`config.mk`:
```
export PLATFORM = ihp-sg13g2
export DESIGN_NAME = alu_exec_unit
export DESIGN_NICKNAME = d
export VERILOG_FILES = /design/src/rtl/alu_exec_unit.sv
export SDC_FILE = /design/constraint.sdc
export NUM_CORES = 1
export LEC_CHECK = 0
export BUFFER_PORTS_ARGS = -buffer_cell sg13g2_buf_2
export CAP_MARGIN = 10
export CELL_PAD_IN_SITES_DETAIL_PLACEMENT = 0
export CELL_PAD_IN_SITES_GLOBAL_PLACEMENT = 1
export CORE_MARGIN = 22
export CORE_UTILIZATION = 45
export DETAILED_ROUTE_END_ITERATION = 10
export GPL_ROUTABILITY_DRIVEN = 0
export GPL_TIMING_DRIVEN = 0
export PLACE_DENSITY_LB_ADDON = 0.05
export SLEW_MARGIN = 15
export SYNTH_ARGS = -nofsm -noshare
export SYNTH_HDL_FRONTEND = slang
export SYNTH_SLANG_ARGS = --single-unit
```
`constraint.sdc`:
```
create_clock -name clk -period 2.9 [get_ports clk]
set_input_delay 0.29 -clock clk [delete_from_list [all_inputs] [get_ports clk]]
set_output_delay 0.29 -clock clk [all_outputs]
set_load 0.02 [all_outputs]
```
`src/rtl/alu_exec_unit.sv`:
```
// Execution stage behind the ALU control decoder: single-cycle logic/arith ops plus
// optional iterative MUL/DIV (enabled by defining ALU_MULDIV_EN), with valid/ready on both sides.
module alu_exec_unit #(
    parameter int DATA_W = 32,
    parameter int CNT_W  = 6
) (
    input  logic              clk,
    input  logic              rst_n,
    input  logic              in_valid,
    output logic              in_ready,
    input  logic [2:0]        op,
    input  logic [DATA_W-1:0] a,
    input  logic [DATA_W-1:0] b,
    output logic              out_valid,
    input  logic              out_ready,
    output logic [DATA_W-1:0] result,
    output logic              zero,
    output logic              div0
);

    localparam logic [2:0] OP_NOP = 3'b000;
    localparam logic [2:0] OP_AND = 3'b001;
    localparam logic [2:0] OP_OR  = 3'b010;
    localparam logic [2:0] OP_SUB = 3'b011;
    localparam logic [2:0] OP_MUL = 3'b100;
    localparam logic [2:0] OP_DIV = 3'b101;
    localparam logic [2:0] OP_ADD = 3'b110;
    localparam logic [2:0] OP_SLT = 3'b111;

`ifdef ALU_MULDIV_EN
    typedef enum logic [1:0] {S_IDLE, S_MUL, S_DIV, S_DONE} state_t;
`else
    typedef enum logic [0:0] {S_IDLE, S_DONE} state_t;
`endif

    state_t            state;
    state_t            state_next;
    logic [DATA_W-1:0] alu_res;
    logic [DATA_W-1:0] result_next;
    logic              div0_next;
    logic              load_result;

    always_comb begin
        alu_res = '0;
        case (op)
            OP_AND:  alu_res = a & b;
            OP_OR:   alu_res = a | b;
            OP_SUB:  alu_res = a - b;
            OP_ADD:  alu_res = a + b;
            OP_SLT:  alu_res = ($signed(a) < $signed(b)) ? DATA_W'(1) : '0;
            default: alu_res = '0;
        endcase
    end

`ifdef ALU_MULDIV_EN
    // opx holds multiplicand or divisor, opy multiplier or quotient, acc the product or remainder
    logic [DATA_W-1:0] acc;
    logic [DATA_W-1:0] opx;
    logic [DATA_W-1:0] opy;
    logic [CNT_W-1:0]  cnt;
    logic [DATA_W-1:0] mul_sum;
    logic [DATA_W:0]   div_shift;
    logic [DATA_W:0]   div_diff;
    logic              div_ge;
    logic [DATA_W-1:0] rem_next;
    logic [DATA_W-1:0] quo_next;

    always_comb begin
        mul_sum   = acc + (opy[0] ? opx : '0);
        div_shift = {acc, opy[DATA_W-1]};
        div_diff  = div_shift - {1'b0, opx};
        div_ge    = (div_shift >= {1'b0, opx});
        rem_next  = div_ge ? div_diff[DATA_W-1:0] : div_shift[DATA_W-1:0];
        quo_next  = {opy[DATA_W-2:0], div_ge};
    end

    always_ff @(posedge clk or negedge rst_n) begin
        if (!rst_n) begin
            acc <= '0;
            opx <= '0;
            opy <= '0;
            cnt <= '0;
        end else begin
            case (state)
                S_IDLE: if (in_valid) begin
                    acc <= '0;
                    opx <= (op == OP_DIV) ? b : a;
                    opy <= (op == OP_DIV) ? a : b;
                    cnt <= CNT_W'(DATA_W);
                end
                S_MUL: begin
                    acc <= mul_sum;
                    opx <= opx << 1;
                    opy <= opy >> 1;
                    cnt <= cnt - CNT_W'(1);
                end
                S_DIV: begin
                    acc <= rem_next;
                    opy <= quo_next;
                    cnt <= cnt - CNT_W'(1);
                end
                default: ;
            endcase
        end
    end
`endif

    always_ff @(posedge clk or negedge rst_n) begin
        if (!rst_n) begin
            state <= S_IDLE;
        end else begin
            state <= state_next;
        end
    end

    always_comb begin
        state_next  = state;
        load_result = 1'b0;
        result_next = alu_res;
        div0_next   = 1'b0;
        case (state)
            S_IDLE: if (in_valid) begin
`ifdef ALU_MULDIV_EN
                if (op == OP_MUL) begin
                    state_next = S_MUL;
                end else if (op == OP_DIV && b != '0) begin
                    state_next = S_DIV;
                end else begin
                    load_result = 1'b1;
                    result_next = (op == OP_DIV) ? '1 : alu_res;
                    div0_next   = (op == OP_DIV);
                    state_next  = S_DONE;
                end
`else
                load_result = 1'b1;
                div0_next   = (op == OP_MUL) || (op == OP_DIV);
                state_next  = S_DONE;
`endif
            end
`ifdef ALU_MULDIV_EN
            S_MUL: if (cnt == CNT_W'(1)) begin
                load_result = 1'b1;
                result_next = mul_sum;
                state_next  = S_DONE;
            end
            S_DIV: if (cnt == CNT_W'(1)) begin
                load_result = 1'b1;
                result_next = quo_next;
                state_next  = S_DONE;
            end
`endif
            S_DONE: if (out_ready) begin
                state_next = S_IDLE;
            end
            default: state_next = S_IDLE;
        endcase
    end

    // zero and div0 only move together with a newly registered result
    always_ff @(posedge clk or negedge rst_n) begin
        if (!rst_n) begin
            result <= '0;
            zero   <= 1'b0;
            div0   <= 1'b0;
        end else if (load_result) begin
            result <= result_next;
            zero   <= (result_next == '0);
            div0   <= div0_next;
        end
    end

    assign in_ready  = (state == S_IDLE);
    assign out_valid = (state == S_DONE);

endmodule

```
Word-level counts from Yosys, hierarchy flattened

Cells that the tools add are included.

Register bits: 35
Latch bits: 0
Bits in writable memories: 0
ROM bits: 0
Bits of input ports: 71
Logic and storage cells: 27
Memories kept: 0

Add/subtract/negate cells: 2
Multipliers: 0
Div/mod/pow operators: 0
$lt $le $gt $ge: 1
Eq/ne operators: 7
Shift operators: 0
Mux-type cells: 8
Bitwise gates (word level): 3
Reductions and logical operators: 2

Operators with widths:

| operator                                                               | count |
|---|---|
| 32-bit one-hot mux with 5 select lines                                 | 1 |
| 32-bit adder                                                           | 1 |
| 32-bit bitwise AND                                                     | 1 |
| 32-bit zero test                                                       | 1 |
| 32-bit < comparator                                                    | 1 |
| 32-bit OR                                                              | 1 |
| 32-bit subtractor                                                      | 1 |
| 3-bit equality test (second input constant)                            | 4 |
| 3-bit by 2-bit equality test with 1-bit output (second input constant) | 2 |
| 1-bit two-way mux                                                      | 6 |
| 3-bit by 1-bit equality test with 1-bit output (second input constant) | 1 |
| 1-bit one-hot mux with 2 select lines                                  | 1 |
| 1-bit logical OR                                                       | 1 |
| 1-bit NOT                                                              | 1 |

Depth between registers and ports, before layout

Depth after elaboration: 4
Gate-level depth with buffers: 17
Depth with buffers taken out: 13

Worst setup path after synthesis

No wires, ideal clock.

Path type: input to register
Start point: input a[9]
End point: register zero
Arrival: 2,282 ps
Data required time: 2,771 ps
Path slack: 489 ps
Stages: 16
Path buffers: 3
Cell sequence: buf_4 -> xor2_1 -> nand4_1 -> nor4_2 -> a221oi_1 -> buf_4 -> buf_16 -> a21oi_2 -> or2_1 -> mux2_1 -> a221oi_1 -> and4_1 -> nand4_1 -> nor4_2 -> nand4_1 -> o21ai_1

Cells in the longest elaborated chain, start to end: 4

Ends and longest elaborated chain:

| element                                  | line | text |
|---|---|---|
| start: declaration                       | 12   | `input logic [DATA_W-1:0] a,` |
| 32-bit < comparator                      | 50   | `OP_SLT: alu_res = ($signed(a) < $signed(b)) ? DATA_W'(1) : '0;` |
| 1-bit two-way mux                        | 50   |  |
| 32-bit one-hot mux with 5 select lines * | 45   | `case (op)` |
| 32-bit zero test *                       | 167  | `zero <= (result_next == '0);` |
| end signal: assignment                   | 167  |  |
| end: declaration                         | 17   | `output logic zero,` |

Mark *: on every way between the ends. The rest lies on a longest branch, timed or not.
A chain may end at the register's enable or synchronous reset.

Final worst setup path

Start point: input b[7]
End point: register zero

Cells in the longest elaborated chain, start to end: 4

Ends and longest elaborated chain:

| element                                  | line | text |
|---|---|---|
| start: declaration                       | 13   | `input logic [DATA_W-1:0] b,` |
| 32-bit < comparator                      | 50   |  |
| 1-bit two-way mux                        | 50   |  |
| 32-bit one-hot mux with 5 select lines * | 45   |  |
| 32-bit zero test *                       | 167  |  |

Marked as above.

==> results.ini <==
[worst_setup_path]
start_kind=primary input
rrSetupSlack_ns=0.64
path_class=primary input to register
critPathRequiredTime_ns=2.94
r2r_end=zero$_DFFE_PN0P_
crit_chain=buf_2 -> buf_4 -> buf_4 -> xor2_1 -> buf_1 -> nand2_1 -> nor4_2 -> a221oi_1 -> buf_4 -> buf_16 -> buf_8 -> a21oi_2 -> or2_1 -> mux2_1 -> a221oi_1 -> and4_1 -> nand4_1 -> nor4_2 -> nand4_1 -> o21ai_1
crit_path_max_fanout=8
arrival_ns=2.94
worst-path-buf-inv=7
ff2ff_path_depth=15
cp_slowest_cell=a221oi_1
cpPeakStageDelay_ns=0.25
timing.rr.start=out_valid$_DFF_PN0_
cp_top_family=simple AND/OR/NAND/NOR gates
critPathCaptureType=register
cpMostUsedCell=buf_4

[global_route]
grt-ovfl-total=0
grt_max_degree=9
grt_first_pass_wirelength_um=61570
grt_usage_pct=11.66
grt_pass1_vias=9101
antenna_found_initial=0

[placed_design]
dp_hpwl_um=34430
port_buffers=60
place_ws_ns=-0.6271

[timing]
min_period_ns=2.903
final_max_slew_viol_count=0
setup_viol=1
fmax_ghz=0.3445
hold_viol_final=0
slew_headroom_pct=76.00
worst_pin_slew_ns=0.6018
finalWorstSetupSlack_ns=-0.002658
rsz0062_at_grt=yes
period_share_pct=100.1
drv_fanout=0
clock_skew_ns=0.003006

[synth]
yosys.cell_types.count=36
yosys_warnings=1
syn_inst=1192
synth-seq-area-share_pct=13.14
netlist_area_sq_um=13050
ys_ff_latch=35
synth_nets=1263
avgSynthCellArea_sq_um=10.95

[drt]
wire_per_inst_um=29.36
drc=0
drtIter0Drc=727
via_per_inst=6.634
drtAntennaViolNets=0
via_count=9367
routed_wl_um=41450
firstDrtPassIters=5

[job]
timing.max_cap.violations=0

[floorplan]
die_y_um=214.3
fp.dieW_um=214.3
tap_cells=0
row_count=44
coreArea_sq_um=28260
io_pins=107
die_area_sq_um=45930
start_util_pct=46.19

[worst_hold_path]
whs_endpoint=out_valid$_DFF_PN0_
holdPathStages=2
hp-start=out_ready
hold_class=primary input to register

[clock_network]
cts_htree_levels=3
cts-root-buf=buf_8
cts_hold_buffers=0
numCtsBuffers=9
insertion_delay_ns=0.17
cts_tree=done
clockBufferDepth=2
cts.sinks=35
clk_pin_slew_ns=0.03

[finish]
final_layout_size_suffix_gt1_share_pct=12.04
layout_commonest_cell=buf_1
syn_to_final_growth_pct=15.72
diodes=0
mostFrequentLayoutCells=201 x buf_1, 129 x o21ai_1, 110 x nand2_1
final_util_pct=53.45
nNetsFinal=1480

[power_and_ir_drop]
pwr-share-clk_pct=16.1
switching_power_uw=799.0
p_sw_share_pct=35.47
power.density_nw_per_um2=149.1
seqPwrFrac_pct=36.7
total_power_mw=2.252
peakVddDrop_mv=3.707
p_leak_nw=870.9
internal_power_mw=1.453
comb_power_share_pct=47.2

[status]
violations=negative setup slack
status=finished with violations

-- power groups by stage --
stage,clock (mW),combinational (mW),sequential [mW]
global route,0.383,1.16,0.834
global placement,0,0.952,0.831
finish,0.363,1.06,0.826
floorplan,0,0.601,0.889
CTS,0.367,1.00,0.828
detailed placement,0,0.991,0.833
-- per-layer routing --
metal   GRT usage (%)  vias up  share of wire (%)  wire length [um]
Metal5              0        -               0.25               102
Metal1              -     4694                  -                 -
Metal4         0.3129       10                3.9              1607
Metal3          20.97      283                 50             20740
Metal2          25.86     4380                 46             19000
-- cell usage after synthesis, drive strengths merged --
library cell / instances / area [sq um]
nand4: 16 / 174.2
inv: 59 / 321.1
dfrbpq: 35 / 1715
nand3b: 7 / 88.91
o21ai: 129 / 1170
nand2b: 34 / 308.4
and4: 16 / 232.2
nand2: 113 / 823.7
nor2: 102 / 751.2
xor2: 19 / 275.8
a22oi: 30 / 325.5
or2: 28 / 254.0
a21oi: 110 / 1020
or4: 8 / 116.1
mux2: 16 / 290.3
nor3: 51 / 469.9
nor2b: 40 / 362.9
buf: 127 / 1335
xnor2: 13 / 188.7
or3: 10 / 127.0
a221oi: 54 / 783.8
nor4: 34 / 424.6
and3: 11 / 139.7
a21o: 48 / 609.6
nand3: 46 / 417.3
and2: 36 / 326.6
-- what timing repair did --
| item | CTS | global route |
|---|---|---|
| gates resized for setup | 5 | 39 |
| setup buffers | 10 | 58 |
| endpoints found under the setup margin | 1 | 4 |
| pin swaps | 5 | 38 |
-- layout make-up --
class,count,area [sq um]
Fill cell,1829,13160
Sequential cell,35,1715
Clock buffer,9,212.3
Inverter,59,321.1
Multi-Input combinational cell,971,9789
Clock inverter,5,27.22
Buffer,126,1312
Timing Repair Buffer,207,1729
-- stage by stage --
step	setup TNS, ns	cells	hold WS (ns)	instance area, sq um
detailed placement	-0.8421	1331	0.2750	14170
CTS	-0.1346	1355	0.2570	14500
global placement	-0.2227	1252	0.2726	13600
finish	-0.002658	1412	0.2668	15100
global route	-0.1020	1412	0.2564	15100
floorplan	0	1192	0.3221	13050
-- worst reg2reg max path: stages (launching register included) --
cell      delay [ns]
dfrbpq_1        0.17
inv_1           0.06
nand2_1         0.06
buf_1           0.14
a21o_1          0.14
a221oi_1        0.08
buf_2           0.14
and4_1          0.18
and2_1          0.10
nand4_1         0.13
nor4_2          0.19
and4_1          0.19
nand4_1         0.15
nor4_2          0.12
nand4_1         0.16
o21ai_1         0.12
-- worst max-delay path by stage --
stage | startpoint | end | slack [ns] | cells after the start
after floorplan | a[9] | zero$_DFFE_PN0P_ | 0.49 | 16
after global placement | op[2] | zero$_DFFE_PN0P_ | -0.22 | 13
after detailed placement | op[2] | zero$_DFFE_PN0P_ | -0.63 | 17
after CTS | a[4] | zero$_DFFE_PN0P_ | -0.13 | 19
after global routing | b[7] | zero$_DFFE_PN0P_ | -0.09 | 20
final | b[7] | zero$_DFFE_PN0P_ | -0.003 | 20
-- sequential cells by signal, summed over array words and instances (netlist names) --
name	flops
div0	1
zero	1
result	32
out_valid	1
-- cells by family after synthesis --
kind of cell / share of synthesized area, %
multiplexers: 2.224
AO/OA/AOI/OAI: 29.95
AND/OR/NAND/NOR: 38.44
buffers and inverters: 12.69
XOR/XNOR: 3.559
flip-flops: 13.14
Power figures use the tool's default switching activity.
